$ cat src/rtl/mem_stage_pkg.sv
`default_nettype none
// ============================================================================
// Module   : mem_stage_pkg
// Brief    : Shared types and constants for the multi-cycle MEM pipeline stage
//            (branch condition codes, FSM state encoding, m_ctl bit indices).
// Revision : 1.0 - initial release
// ============================================================================
package mem_stage_pkg;

  // Branch condition codes carried on bcond
  typedef enum logic [2:0] {
    EQ     = 3'd0,
    LT     = 3'd1,
    GT     = 3'd2,
    OV     = 3'd3,
    NE     = 3'd4,
    GE     = 3'd5,
    LE     = 3'd6,
    UNCOND = 3'd7
  } cond_e;

  // Stage controller states
  typedef enum logic [1:0] {
    IDLE   = 2'd0,
    ACCESS = 2'd1,
    DONE   = 2'd2
  } state_e;

  // m_ctl bit positions
  localparam int c_mctl_rd = 0;
  localparam int c_mctl_wr = 1;
  localparam int c_mctl_br = 2;

  // flags_in bit positions
  localparam int c_flg_zr  = 0;
  localparam int c_flg_neg = 1;
  localparam int c_flg_ov  = 2;

endpackage : mem_stage_pkg
`default_nettype wire

$ cat src/rtl/mem_stage_mc_branch_unit.sv
`default_nettype none
// ============================================================================
// Module   : branch_unit
// Brief    : Combinational branch resolution from ALU flags and condition code.
//            Output is forced low for non-branch instructions.
// Revision : 1.0 - initial release
// ============================================================================
module branch_unit
  import mem_stage_pkg::*;
(
  input  logic [2:0] flags,
  input  logic [2:0] bcond,
  input  logic       branch,
  output logic       taken
);

  logic w_zr;
  logic w_neg;
  logic w_ov;
  logic w_cond;

  assign w_zr  = flags[c_flg_zr];
  assign w_neg = flags[c_flg_neg];
  assign w_ov  = flags[c_flg_ov];

  // Evaluate the selected condition; every code has a defined result
  always_comb begin
    w_cond = 1'b0;
    case (cond_e'(bcond))
      EQ:      w_cond = w_zr;
      LT:      w_cond = w_neg & ~w_ov;
      GT:      w_cond = ~w_neg & ~w_zr;
      OV:      w_cond = w_ov;
      NE:      w_cond = ~w_zr;
      GE:      w_cond = ~w_neg;
      LE:      w_cond = w_neg | w_zr;
      UNCOND:  w_cond = 1'b1;
      default: w_cond = 1'b0;
    endcase
  end

  assign taken = branch & w_cond;

endmodule : branch_unit
`default_nettype wire

$ cat src/rtl/mem_stage_mc.sv
`default_nettype none
// ============================================================================
// Module   : mem_stage_mc
// Brief    : Multi-cycle MEM pipeline stage. Accepts one op from EX/MEM,
//            performs an optional memory access with a req/ack handshake,
//            resolves the branch and presents the result to WB until taken.
//            Optional feature macro: MEM_STAGE_TIMEOUT_EN (mem_ack timeout,
//            adds the mem_err port).
// Revision : 1.0 - initial release
// ============================================================================
module mem_stage_mc
  import mem_stage_pkg::*;
#(
  parameter int DW          = 16,
  parameter int AW          = 16,
  parameter int TIMEOUT_CYC = 16
) (
  input  logic          clk,
  input  logic          rst,
  input  logic          in_valid,
  output logic          in_ready,
  input  logic [2:0]    m_ctl,
  input  logic [1:0]    wb_in,
  input  logic [2:0]    flags_in,
  input  logic [2:0]    bcond,
  input  logic [AW-1:0] addr,
  input  logic [DW-1:0] wdata,
  input  logic [AW-1:0] pc_branch_in,
  input  logic [DW-1:0] alu_in,
  output logic          mem_req,
  output logic          mem_we,
  output logic [AW-1:0] mem_addr,
  output logic [DW-1:0] mem_wdata,
  input  logic          mem_ack,
  input  logic [DW-1:0] mem_rdata,
  output logic          out_valid,
  input  logic          out_ready,
  output logic [DW-1:0] rdata,
  output logic [DW-1:0] alu,
  output logic [1:0]    wb,
  output logic [AW-1:0] pc_branch,
  output logic [AW-1:0] pc_ret,
  output logic          branch_taken
`ifdef MEM_STAGE_TIMEOUT_EN
  ,
  output logic          mem_err
`endif
);

  localparam logic [1:0] c_st_idle   = IDLE;
  localparam logic [1:0] c_st_access = ACCESS;
  localparam logic [1:0] c_st_done   = DONE;

  // A zero timeout would make the ACCESS state meaningless
  if (TIMEOUT_CYC < 1) begin : g_bad_timeout
    $error("mem_stage_mc: TIMEOUT_CYC must be at least 1");
  end

  logic [1:0]    r_state;
  logic          r_we;
  logic [AW-1:0] r_addr;
  logic [DW-1:0] r_wdata;
  logic [DW-1:0] r_rdata;
  logic [DW-1:0] r_alu;
  logic [1:0]    r_wb;
  logic [AW-1:0] r_pcb;
  logic          r_taken;

  logic w_idle;
  logic w_access;
  logic w_done;
  logic w_xfer;
  logic w_is_mem;
  logic w_taken;
  logic w_tmo;

  assign w_idle   = (r_state == c_st_idle);
  assign w_access = (r_state == c_st_access);
  assign w_done   = (r_state == c_st_done);

  assign in_ready = w_idle | (w_done & out_ready);
  assign w_xfer   = in_valid & in_ready;
  assign w_is_mem = m_ctl[c_mctl_rd] | m_ctl[c_mctl_wr];

  // Branch outcome is resolved from the incoming flags at transfer time
  branch_unit u_branch_unit (
    .flags  (flags_in),
    .bcond  (bcond),
    .branch (m_ctl[c_mctl_br]),
    .taken  (w_taken)
  );

`ifdef MEM_STAGE_TIMEOUT_EN
  localparam int c_cnt_w = (TIMEOUT_CYC > 1) ? $clog2(TIMEOUT_CYC) : 1;

  logic [c_cnt_w-1:0] r_tmo_cnt;
  logic               r_err;

  // Last permitted ACCESS cycle reached without an acknowledge
  assign w_tmo = (r_tmo_cnt == c_cnt_w'(TIMEOUT_CYC - 1));

  // Count ACCESS cycles; cleared whenever a new op is taken
  always_ff @(posedge clk or negedge rst) begin
    if (!rst) begin
      r_tmo_cnt <= '0;
    end else if (w_xfer) begin
      r_tmo_cnt <= '0;
    end else if (w_access && !mem_ack && !w_tmo) begin
      r_tmo_cnt <= r_tmo_cnt + 1'b1;
    end
  end

  // Error flag lives for the DONE beat of a timed-out op only
  always_ff @(posedge clk or negedge rst) begin
    if (!rst) begin
      r_err <= 1'b0;
    end else if (w_xfer) begin
      r_err <= 1'b0;
    end else if (w_access && !mem_ack && w_tmo) begin
      r_err <= 1'b1;
    end else if (w_done && out_ready) begin
      r_err <= 1'b0;
    end
  end

  assign mem_err = r_err;
`else
  assign w_tmo = 1'b0;
`endif

  // Stage controller plus capture of the op and of the read data
  always_ff @(posedge clk or negedge rst) begin
    if (!rst) begin
      r_state <= c_st_idle;
      r_we    <= 1'b0;
      r_addr  <= '0;
      r_wdata <= '0;
      r_rdata <= '0;
      r_alu   <= '0;
      r_wb    <= '0;
      r_pcb   <= '0;
      r_taken <= 1'b0;
    end else if (w_xfer) begin
      r_we    <= m_ctl[c_mctl_wr];
      r_addr  <= addr;
      r_wdata <= wdata;
      r_rdata <= '0;
      r_alu   <= alu_in;
      r_wb    <= wb_in;
      r_pcb   <= pc_branch_in;
      r_taken <= w_taken;
      r_state <= w_is_mem ? c_st_access : c_st_done;
    end else if (w_access) begin
      if (mem_ack) begin
        if (!r_we) begin
          r_rdata <= mem_rdata;
        end
        r_state <= c_st_done;
      end else if (w_tmo) begin
        r_rdata <= '0;
        r_state <= c_st_done;
      end
    end else if (w_done && out_ready) begin
      r_state <= c_st_idle;
    end
  end

  assign mem_req      = w_access;
  assign mem_we       = w_access & r_we;
  assign mem_addr     = r_addr;
  assign mem_wdata    = r_wdata;
  assign out_valid    = w_done;
  assign rdata        = r_rdata;
  assign alu          = r_alu;
  assign wb           = r_wb;
  assign pc_branch    = r_pcb;
  assign pc_ret       = r_rdata[AW-1:0];
  assign branch_taken = r_taken;

endmodule : mem_stage_mc
`default_nettype wire

$ cat config.mk
export PLATFORM = ihp-sg13g2
export DESIGN_NAME = mem_stage_mc
export DESIGN_NICKNAME = d
export VERILOG_FILES = /design/src/rtl/mem_stage_pkg.sv /design/src/rtl/mem_stage_mc_branch_unit.sv /design/src/rtl/mem_stage_mc.sv
export SDC_FILE = /design/constraint.sdc
export NUM_CORES = 1
export LEC_CHECK = 0
export ABC_CLOCK_PERIOD_IN_PS = 1200
export BUFFER_PORTS_ARGS = -buffer_cell sg13g2_buf_2
export CORE_ASPECT_RATIO = 1.1
export CORE_MARGIN = 30
export CORE_UTILIZATION = 47
export CTS_CLUSTER_DIAMETER = 200
export CTS_CLUSTER_SIZE = 8
export DETAILED_ROUTE_END_ITERATION = 16
export PLACE_DENSITY = 0.91
export SYNTH_ARGS = -nofsm -noshare
export SYNTH_HDL_FRONTEND = slang
export SYNTH_SLANG_ARGS = --single-unit
export TNS_END_PERCENT = 5
$ cat constraint.sdc
create_clock -name clk -period 1.2 [get_ports clk]
set_input_delay 0.36 -clock clk [delete_from_list [all_inputs] [get_ports clk]]
set_output_delay 0.36 -clock clk [all_outputs]
set_load 0.05 [all_outputs]
======== Word-level counts from Yosys, hierarchy flattened ========
Cells that the tools add are included.
word-level totals
  flip-flop bits (word level) ............. 86
  input bits .............................. 96
  output and inout port bits .............. 103
  word-level logic and storage cells ...... 50
operators by class
  equal/unequal tests ..................... 11
  multiplexer cells ....................... 10
  bitwise logic cells ..................... 12
  reductions and logical operators ........ 8
operators by type and width
  kind                                                              count
  16-bit two-way mux                                                4
  3-bit == test (second input constant)                             4
  2-bit two-way mux                                                 5
  1-bit one-hot mux with 8 select lines                             1
  1-bit bitwise AND                                                 6
  3-bit by 2-bit == test with 1-bit output (second input constant)  2
  2-bit nonzero test                                                2
  3-bit by 1-bit == test with 1-bit output (second input constant)  1
  3-bit logical NOT                                                 1
  3-bit by 2-bit != test with 1-bit output (second input constant)  1
  1-bit inverter                                                    3
  1-bit bitwise OR                                                  3
  3-bit AND reduction                                               1
  3-bit nonzero test                                                1
  2-bit by 1-bit == test with 1-bit output (second input constant)  1
  2-bit == test (second input constant)                             1
  2-bit logical NOT                                                 1
  2-bit by 1-bit != test with 1-bit output (second input constant)  1
  2-bit AND reduction                                               1
  1-bit logical AND                                                 1

======== Logic depth before layout (Yosys ltp) ========
Gate-level depths: netlist of the first run.
  depth in word-level cells ............... 6
  mapped depth ............................ 7
  depth with buffers taken out ............ 4

======== Modules after synthesis ========
From an unflattened synthesis of the first run, not the netlist that was laid out.
second synthesis, totals
  cell total of the unflattened synthesis .. 264
  area total of the unflattened synthesis .. 6479.2 um^2
by module, submodules not included
  module        times used  cells an instance  area an instance (um^2)  seq. area each (um^2)
  mem_stage_mc  1           251                6363.1                   4213.0
  branch_unit   1           13                 116.1                    0.0

======== Least setup slack after synthesis of the first run ========
OpenSTA, ideal clock, no wires.
  kind .................................... in2out
  start point ............................. in out_ready
  end point ............................... out in_ready
  data arrival time ....................... 801 ps
  data required time ...................... 840 ps
  slack ................................... 39 ps
  cell stages on the path ................. 2
  buffers on the path ..................... 0
  path through ............................ nand2b_1 > nor2b_1
on the way
  cells in the longest elaborated chain, start to end .. 2
ends and longest elaborated chain
  element            RTL line            source
  start, declared    mem_stage_mc.sv:37  input logic out_ready,
  1-bit bitwise AND  mem_stage_mc.sv:81  assign in_ready = w_idle | (w_done & out_ready);
  1-bit bitwise OR   mem_stage_mc.sv:81
  end, declared      mem_stage_mc.sv:21  output logic in_ready,
No other way between the ends.

======== Worst setup path after layout of the first run ========
  start point ............................. reg r_state[0]
  end point ............................... out mem_we
on the way
  cells in the longest elaborated chain, start to end .. 2
ends and longest elaborated chain
  element                                   RTL line             source
  start, declared                           mem_stage_mc.sv:59   logic [1:0] r_state;
  start signal, assigned                    mem_stage_mc.sv:134  r_state <= c_st_idle;
  start signal, assigned                    mem_stage_mc.sv:152  r_state <= w_is_mem ? c_st_access : c_st_done;
  start signal, assigned                    mem_stage_mc.sv:158  r_state <= c_st_done;
  2-bit by 1-bit == test with 1-bit output  mem_stage_mc.sv:78   assign w_access = (r_state == c_st_access);
  1-bit bitwise AND                         mem_stage_mc.sv:169  assign mem_we = w_access & r_we;
  end, declared                             mem_stage_mc.sv:31   output logic mem_we,
No other way between the ends.

==> run_results.csv, run 1 <==
group,metric,value,unit
global_routing,antenna_found_initial,0,
synth,syn_inst,241,
sta,tightest_slew,198,ps
sta,hold_slack,205,ps
cells_and_area,finalNonFillerCells,483,
sta,drv_fanout,1,
global_routing,track_usage,7.31,%
routing,wl_per_cell,35.8,um
synth,ys_ff_latch,86,
power_and_ir_drop,p_sw,5.25,mW
global_routing,grt_remaining_overflow,0,
synth,yosysUniqueCellTypes,24,
floorplanning,start_util,47.9,%
global_routing,grt_pass1_wl,24000,um
floorplanning,num_io_pins,199,
worst_setup_path,critPathMaxFanout,3,
clock_tree,htree_levels,4,
cells_and_area,final_cell_area,8950,sq um
placement,port-buffer-count,198,
power_and_ir_drop,combPwrFrac,43.4,%
global_routing,grt_start_max_net_pins,17,
synth,synth.net_count,337,
synth,yosysWarnings,1,
clock_tree,cts_hold_buf,0,
power_and_ir_drop,p_sw_share,36.5,%
placement,placed_area,8430,sq um
cells_and_area,syn_to_final_growth,39.2,%
sta,min_period,1250,ps
power_and_ir_drop,internal-power,9.13,mW
routing,vias_per_cell,5.34,
routing,num_vias,2579,
sta,finClkSkew,5.84,ps
sta,period_share,104,%
placement,gp_congestion,0.603,
floorplanning,rows,32,
worst_setup_path,critical_path_arrival,890,ps
floorplanning,die_area,31300,sq um
routing,drt_wl_total,17300,um
cells_and_area,drive_gt1_share,50.9,%
synth,synth.avg_cell_area,26.7,sq um
sta,fmax,801,MHz
outcome,outcome,"finished with violations",
synth,yosysSeqAreaShare,65.6,%
clock_tree,cts_tree,"done",
cells_and_area,fill_cells,599,
clock_tree,insertion_delay,330,ps
worst_setup_path,critPathLaunchType,"flip-flop",
power_and_ir_drop,vdd_drop_max,13.4,mV
placement,place_hpwl,14700,um
worst_setup_path,worstSetupEndpointType,"output port",
power_and_ir_drop,clock_power_share,12.3,%
floorplanning,core-area,13400,sq um
clock_tree,cts_root_buf,"buf_4",
floorplanning,taps,0,
worst_setup_path,criticalPathCategory,"flip-flop to output port",
clock_tree,numCtsBuffers,17,
sta,setup_violations,2,
global_routing,grt_pass1_vias,2820,
sta,hold_violations,0,
cells_and_area,diodes,0,
clock_tree,clkSlewWorstSetupHoldPaths,40,ps
power_and_ir_drop,pwr-share-seq,44.4,%
job,cap_violations,0,
routing,detail_route.drc_violations,0,
outcome,failed_checks,"max-fanout violations, negative setup slack",
power_and_ir_drop,power.density,1610,nW/um^2
cells_and_area,nets,571,
floorplanning,die_w,171,um
min_path,hold_class,"input pin to flip-flop",
sta,drv_slew,0,
worst_setup_path,cp.required,840,ps
sta,rsz0062_at_grt,"true",
clock_tree,clockBufferDepth,2,
floorplanning,fp.dieH,183,um
power_and_ir_drop,power.leakage,360,nW
synth,syn_area,6430,sq um
placement,dp_cells,452,
sta,layout_setup_ws,-48.4,ps
clock_tree,cts.sinks,86,
routing,ant_nets,0,
routing,drt_iter0_markers,93,
sta,slew_headroom,92.1,%
routing,drt-pass1-iter-count,4,
-- layout make-up --
class,instances,area (sq um),share of cell area (%)
sequential,86,4220,47.1
timing repair buffer,242,2340,26.1
multi-input combinational,126,1930,21.6
clock buffer,17,392,4.38
clock inverter,10,54.4,0.608
inverter,2,10.9,0.122
-- timing repair --
action | 4_1_cts | 5_1_grt
gates resized for setup | 8 | 1
setup buffers | 3 | 1
pin swaps | 1 | 0
endpoints found under the setup margin | 4 | 4
endpoints found under the hold margin | 0 | 0
gates cloned | 0 | 0
-- cells in the final DEF (no fill, tap or decap), drive strengths merged, types with 2 or more instances in the layout --
| cell | count |
|---|---|
| a221oi | 2 |
| nor2b | 4 |
| nand3b | 2 |
| inv | 12 |
| a21o | 2 |
| dfrbpq | 86 |
| nand2b | 2 |
| o21ai | 3 |
| nor2 | 2 |
| buf | 259 |
| nand2 | 3 |
| mux2 | 83 |
| and2 | 17 |
-- cells in the mapped netlist --
| master | number | share of area [%] |
|---|---|---|
| buf_1 | 17 | 1.9 |
| buf_4 | 3 | 0.68 |
| or2_1 | 1 | 0.14 |
| a21oi_1 | 1 | 0.14 |
| buf_2 | 4 | 0.56 |
| a22oi_1 | 1 | 0.17 |
| and2_1 | 17 | 2.4 |
| nor2b_2 | 1 | 0.20 |
| nand2_2 | 1 | 0.17 |
| a221oi_1 | 2 | 0.45 |
| nand2_1 | 2 | 0.23 |
| a21o_1 | 2 | 0.40 |
| dfrbpq_1 | 86 | 66 |
| nor2b_1 | 3 | 0.42 |
| buf_8 | 3 | 1.1 |
| xnor2_1 | 1 | 0.23 |
| nor2_1 | 2 | 0.23 |
| nor4_1 | 1 | 0.17 |
| nand2b_1 | 2 | 0.28 |
| o21ai_1 | 3 | 0.42 |
| inv_1 | 2 | 0.17 |
| mux2_1 | 83 | 23 |
| nor3_1 | 1 | 0.14 |
| nand3b_1 | 2 | 0.40 |
-- critical path: stages (launching register included) --
cell	delay, ps
dfrbpq_2	190
nor2b_2	140
and2_2	140
buf_8	90
-- metrics by stage --
| step | util [%] | worst slack, ps | setup TNS [ps] | total power [mW] |
|---|---|---|---|---|
| after floorplan | - | 38.7 | 0 | 10.6 |
| after CTS | 66.6 | -26.6 | -51.2 | 14.5 |
| after global placement | 62.8 | -2.93 | -8.25 | 12.5 |
| final | 66.7 | -48.4 | -61.5 | 14.4 |
| after global routing | 66.7 | -93.0 | -241 | 14.9 |
| after detailed placement | 62.8 | -40.2 | -386 | 12.6 |
-- per-layer routing --
metal   up-vias  GRT usage, %  routed length, um
Metal3       18          11.6               7710
Metal2     1188          18.2               9480
Metal5        -             0                  0
Metal1     1373             -                  -
Metal4        0         0.127                128
-- cell families (layout without fill, tap and decap cells) --
kind of cell | Yosys count | in the layout | share of synthesized area (%)
compound gates | 9 | 9 | 1.58
buf+inv | 29 | 271 | 4.43
flops | 86 | 86 | 65.6
simple gates | 33 | 33 | 4.77
xor+xnor | 1 | 1 | 0.226
mux | 83 | 83 | 23.4
-- worst paths after layout --
path	from	endpoint	slack [ps]	cells past startpoint
worst max-delay path	r_state[0]	mem_we	-50	3
worst min-delay path	in_valid	r_state[1]	210	3
worst max register to register	r_state[0]	pc_ret[0]	90	7
worst min register to register	mem_wdata[1]	mem_wdata[1]	320	1
max in group asynchronous	rst	pc_ret[7]	590	3
min in group asynchronous	rst	pc_branch[6]	340	2
-- sequential cells by signal (all words and copies together) (netlist names) --
register / flops
alu: 16
branch_taken: 1
mem_addr: 16
mem_wdata: 16
pc_branch: 16
pc_ret: 16
r_state: 2
r_we: 1
wb: 2
-- power by group through the flow --
stage	combinational [mW]	clock [mW]	sequential [mW]
3_5_place_dp	6.21	0	6.41
2_1_floorplan	2.03	0	8.55
6_report	6.23	1.77	6.38
3_3_place_gp	6.11	0	6.38
5_1_grt	6.51	1.89	6.50
4_1_cts	6.30	1.81	6.39
Note: power is estimated with default switching activity, not from simulation.
==> inputs of run 2 (changes only) <==
--- a/config.mk
+++ b/config.mk
@@ -7,13 +7,16 @@
 export LEC_CHECK = 0
 export ABC_CLOCK_PERIOD_IN_PS = 1200
 export BUFFER_PORTS_ARGS = -buffer_cell sg13g2_buf_2
+export CELL_PAD_IN_SITES_DETAIL_PLACEMENT = 1
+export CELL_PAD_IN_SITES_GLOBAL_PLACEMENT = 1
 export CORE_ASPECT_RATIO = 1.1
 export CORE_MARGIN = 30
-export CORE_UTILIZATION = 47
+export CORE_UTILIZATION = 37
 export CTS_CLUSTER_DIAMETER = 200
 export CTS_CLUSTER_SIZE = 8
 export DETAILED_ROUTE_END_ITERATION = 16
-export PLACE_DENSITY = 0.91
+export PLACE_DENSITY = 0.9
+export SLEW_MARGIN = 40
 export SYNTH_ARGS = -nofsm -noshare
 export SYNTH_HDL_FRONTEND = slang
 export SYNTH_SLANG_ARGS = --single-unit
==> run 2 against run 1 <==
  * The flow still finishes with violations (max-fanout violations, negative setup slack)
  * Utilization fell by 14 points
  * Via count about the same
  * Count of clock-buffer cells in the layout did not move
  * Sequential share of layout area is 0.32 points lower
  * Sequential power is essentially flat
  * Clock power barely moved
  * Total power rose by 0.53%
  * Non-clock buffer count rose by 1
  * Largest power group unchanged
  * Highest routed layer unchanged
==> run_results.csv, run 2 (synthesized netlist as in run 1, its figures left out) <==
group,metric,value,unit
power_and_ir_drop,vdd_drop_max,16.9,mV
global_routing,track_usage,6.47,%
cells_and_area,diodes,0,
worst_setup_path,cp.required,840,ps
placement,port-buffer-count,198,
global_routing,grt_pass1_vias,2910,
clock_tree,clockBufferDepth,2,
sta,setup_violations,2,
global_routing,grt_start_max_net_pins,17,
cells_and_area,final_cell_mix,"buf_2 (203), dfrbpq_1 (84), mux2_1 (83)",
floorplanning,num_io_pins,199,
min_path,hold_class,"input pin to flip-flop",
clock_tree,numCtsBuffers,17,
routing,highest_layer,"Metal4",
sta,drv_slew,0,
sta,tightest_slew,184,ps
global_routing,grt_pass1_wl,25000,um
floorplanning,fp.dieH,198,um
floorplanning,die_area,36800,sq um
placement,place_hpwl,15900,um
routing,num_vias,2578,
job,cap_violations,0,
sta,fmax,817,MHz
routing,drt-pass1-iter-count,4,
cells_and_area,final_cell_area,9010,sq um
floorplanning,rows,36,
routing,ant_nets,0,
sta,min_period,1220,ps
sta,slew_headroom,92.7,%
clock_tree,insertion_delay,330,ps
worst_setup_path,critical_path_arrival,860,ps
clock_tree,cts_tree,"done",
sta,drv_fanout,1,
outcome,failed_checks,"max-fanout violations, negative setup slack",
placement,dp_cells,452,
routing,vias_per_cell,5.33,
sta,finClkSkew,2.91,ps
clock_tree,cts_root_buf,"buf_4",
global_routing,grt_remaining_overflow,0,
global_routing,antenna_found_initial,0,
routing,wl_metal2,10400,um
routing,drt_wl_total,18300,um
floorplanning,start_util,37.7,%
cells_and_area,drive_gt1_share,50.2,%
sta,period_share,102,%
routing,wl_metal4,120,um
worst_setup_path,critPathMaxFanout,3,
cells_and_area,final_core_util,52.8,%
clock_tree,cts.sinks,86,
worst_setup_path,worstSetupEndpointType,"output port",
sta,layout_setup_ws,-23.6,ps
cells_and_area,syn_to_final_growth,40.2,%
outcome,outcome,"finished with violations",
routing,detail_route.drc_violations,0,
placement,preCtsSetupSlack,-108,ps
clock_tree,clkSlewWorstSetupHoldPaths,40,ps
power_and_ir_drop,power.density,1600,nW/um^2
routing,wl_metal3,7800,um
cells_and_area,layout_commonest_cell,"buf_2",
placement,placed_area,8470,sq um
clock_tree,cts_hold_buf,0,
placement,gp_congestion,0.598,
cells_and_area,finalNonFillerCells,484,
cells_and_area,fill_cells,1078,
sta,hold_slack,223,ps
sta,hold_violations,0,
clock_tree,htree_levels,4,
routing,wl_per_cell,37.9,um
power_and_ir_drop,power.leakage,535,nW
worst_setup_path,critPathLaunchType,"flip-flop",
routing,drt_iter0_markers,94,
worst_setup_path,criticalPathCategory,"flip-flop to output port",
floorplanning,core-area,17000,sq um
sta,rsz0062_at_grt,"true",
cells_and_area,nets,572,
floorplanning,die_w,186,um
floorplanning,taps,0,
==> run 2: cell count changes in the layout (fill, tap and decap cells not counted), sizes merged <==
cell,before,now
buf,259,260
==> run 2: what timing repair did <==
item | CTS | global route
pin swaps | 1 | 0
gates resized for setup | 8 | 2
endpoints found under the hold margin | 0 | 0
setup buffers | 3 | 2
endpoints found under the setup margin | 4 | 8
==> run 2: worst max-delay path, stage by stage (launching register included) <==
cell and delay, ps:
dfrbpq_2 190, nor2b_2 130, and2_1 120, buf_8 90
==> run 2: power breakdown <==
part | internal [mW] | total (mW) | switching [mW]
registers | 5.85 | 6.37 | 0.520
logic | 2.27 | 6.32 | 4.05
clock network | 1.03 | 1.76 | 0.732
==> run 2: path summary, 6_finish.rpt <==
check / cells after the start / startpoint / end / slack (ps)
max: 3 / r_state[0] / mem_we / -20
min: 2 / addr[14] / mem_addr[14] / 220
max reg2reg: 7 / r_state[1] / pc_ret[7] / 110
min in group asynchronous: 1 / rst / alu[6] / 290
min reg2reg: 1 / mem_wdata[8] / mem_wdata[8] / 320
max in group asynchronous: 3 / rst / mem_addr[10] / 590
==> run 2: stage by stage <==
stage	power, mW	TNS [ps]
2_1_floorplan	10.6	0
3_3_place_gp	12.5	-1020
3_5_place_dp	12.7	-2230
4_1_cts	14.6	-23.5
5_1_grt	15.0	-168
6_report	14.5	-25.4
==> run 2: layout make-up <==
cell class	count	area [sq um]	share of cell area, %
flip-flops and latches	86	4220	46.8
clock inverters	10	54.4	0.604
repair buffers	243	2400	26.7
clock buffers	17	392	4.35
multi-input cells	126	1930	21.5
inverters	2	10.9	0.121
==> run 2: routing by layer <==
layer   track usage [%]  vias to the layer above
Metal1                -                     1371
Metal2             16.4                     1187
Metal3             10.1                       20
Metal4                0                        0
Metal5                0                        -
==> inputs of run 3 (changes only) <==
--- a/config.mk
+++ b/config.mk
@@ -15,7 +15,7 @@
 export CTS_CLUSTER_DIAMETER = 200
 export CTS_CLUSTER_SIZE = 8
 export DETAILED_ROUTE_END_ITERATION = 16
-export PLACE_DENSITY = 0.9
+export PLACE_DENSITY = 0.8
 export SLEW_MARGIN = 40
 export SYNTH_ARGS = -nofsm -noshare
 export SYNTH_HDL_FRONTEND = slang
==> run 3 against run 2 <==
  * The run still ends with max-fanout violations, negative setup slack unresolved
  * Sequential power is essentially flat
  * Largest power group unchanged
  * Clock skew up 1.9 ps
  * Final cell count down 0.41%
  * Worst setup slack got worse by 4.7 ps
  * Clock power hardly changed
  * Routed wire length decreased by 2.8%
  * Global-route usage down 0.061 points
  * Total power is 0.64% lower
  * Maximum frequency fell by 0.38%
  * Die area unchanged
==> run_results.csv, run 3 (synthesized netlist as in run 1, its figures left out) <==
group,metric,value,unit
power_and_ir_drop,power,14.4,mW
clock_tree,clockBufferDepth,2,
placement,port-buffer-count,198,
cells_and_area,final_cell_area,8980,sq um
power_and_ir_drop,clock_power_share,12.3,%
sta,finClkSkew,4.85,ps
cells_and_area,seq_area,4220,sq um
routing,wl_per_cell,37.0,um
routing,vias_per_cell,5.28,
clock_tree,clkSlewWorstSetupHoldPaths,30,ps
floorplanning,die_w,186,um
global_routing,grt_pass1_wl,24700,um
placement,placed_area,8460,sq um
global_routing,antenna_found_initial,0,
floorplanning,num_io_pins,199,
sta,tightest_slew,194,ps
sta,slew_headroom,92.3,%
worst_setup_path,critical_path_arrival,870,ps
clock_tree,cts.sinks,86,
sta,period_share,102,%
sta,min_period,1230,ps
sta,hold_violations,0,
routing,detail_route.drc_violations,0,
cells_and_area,final_core_util,52.7,%
cells_and_area,diodes,0,
sta,setup_violations,2,
placement,place_hpwl,15300,um
power_and_ir_drop,power.density,1600,nW/um^2
worst_setup_path,critPathMaxFanout,4,
cells_and_area,fill_cells,1094,
power_and_ir_drop,vdd_drop_max,15.6,mV
sta,drv_fanout,1,
routing,ant_nets,0,
clock_tree,cts_tree,"done",
sta,rsz0062_at_grt,"true",
floorplanning,start_util,37.7,%
routing,drt-pass1-iter-count,4,
cells_and_area,nets,570,
worst_setup_path,worstSetupEndpointType,"output port",
min_path,hold_class,"input pin to flip-flop",
placement,dp_cells,451,
floorplanning,taps,0,
power_and_ir_drop,internal-power,9.14,mW
placement,gp_congestion,0.588,
global_routing,grt_pass1_vias,2951,
sta,layout_setup_ws,-28.3,ps
cells_and_area,layout_commonest_cell,"buf_2",
cells_and_area,multiInputGateArea,1930,sq um
floorplanning,fp.dieH,198,um
clock_tree,cts_root_buf,"buf_4",
job,cap_violations,0,
floorplanning,die_area,36800,sq um
routing,drt_wl_total,17800,um
routing,drt_iter0_markers,122,
worst_setup_path,criticalPathCategory,"flip-flop to output port",
worst_setup_path,cp.required,840,ps
power_and_ir_drop,p_sw,5.22,mW
cells_and_area,syn_to_final_growth,39.8,%
global_routing,grt_start_max_net_pins,17,
cells_and_area,finalNonFillerCells,482,
cells_and_area,final_cell_mix,"buf_2 (204), dfrbpq_1 (84), mux2_1 (83)",
sta,drv_slew,0,
global_routing,grt_remaining_overflow,0,
floorplanning,core-area,17000,sq um
clock_tree,htree_levels,4,
global_routing,track_usage,6.41,%
routing,num_vias,2544,
power_and_ir_drop,p_sw_share,36.4,%
placement,preCtsSetupSlack,-96.6,ps
power_and_ir_drop,combPwrFrac,43.5,%
outcome,outcome,"finished with violations",
sta,fmax,814,MHz
power_and_ir_drop,power.leakage,529,nW
clock_tree,numCtsBuffers,17,
power_and_ir_drop,pwr-share-seq,44.2,%
outcome,failed_checks,"max-fanout violations, negative setup slack",
worst_setup_path,critPathLaunchType,"flip-flop",
cells_and_area,drive_gt1_share,51.0,%
floorplanning,rows,36,
clock_tree,insertion_delay,340,ps
run 3: cell types whose count changed in the layout (fill, tap and decap cells not counted):
cell   before  now
buf_2     203  204
buf_8      28   25
buf_4       6   11
buf_1      22   17
run 3: path summary, 6_finish.rpt:
path | startpoint | to | slack (ps) | cells past startpoint
setup / recovery | r_state[0] | mem_we | -30 | 3
hold / removal | in_valid | r_state[1] | 210 | 3
setup reg to reg | r_state[0] | branch_taken | 120 | 6
hold reg to reg | pc_branch[1] | pc_branch[1] | 320 | 1
max in group asynchronous | rst | pc_ret[3] | 610 | 3
min in group asynchronous | rst | pc_branch[11] | 290 | 1
run 3: final cells by class:
class,count,area share (%)
Clock inverter,10,0.606
Clock buffer,17,4.36
Timing Repair Buffer,241,26.5
Sequential cell,86,46.9
Inverter,2,0.121
Multi-Input combinational cell,126,21.5
run 3: timing repair:
action | in CTS | in global routing
setup buffers | 4 | 0
gates resized for setup | 8 | 1
endpoints found under the setup margin | 4 | 5
pin swaps | 1 | 0
hold buffers | 0 | 0
run 3: per-layer routing:
layer   track usage (%)  wire length (um)  vias to the layer above
Metal1                -                 -                     1365
Metal2             15.6              9660                     1169
Metal3             10.5              7980                       10
Metal4                0               179                        0
Metal5                0                 0                        -
run 3: power by group through the flow:
stage,sequential (mW),combinational [mW],clock (mW)
floorplan,8.55,2.03,0
global placement,6.38,6.17,0
detailed placement,6.41,6.25,0
CTS,6.39,6.34,1.81
global route,6.49,6.55,1.92
finish,6.35,6.25,1.76
run 3: through the flow:
stage | TNS, ps | hold WS (ps)
after floorplan | 0 | 298
after global placement | -260 | 292
after detailed placement | -1860 | 309
after CTS | -84.1 | 189
after global routing | -256 | 170
final | -37.0 | 207
run 3: worst max-delay path, stage by stage (launching register included):
cell,delay [ps]
dfrbpq_2,180
nor2b_2,130
and2_1,130
buf_8,100
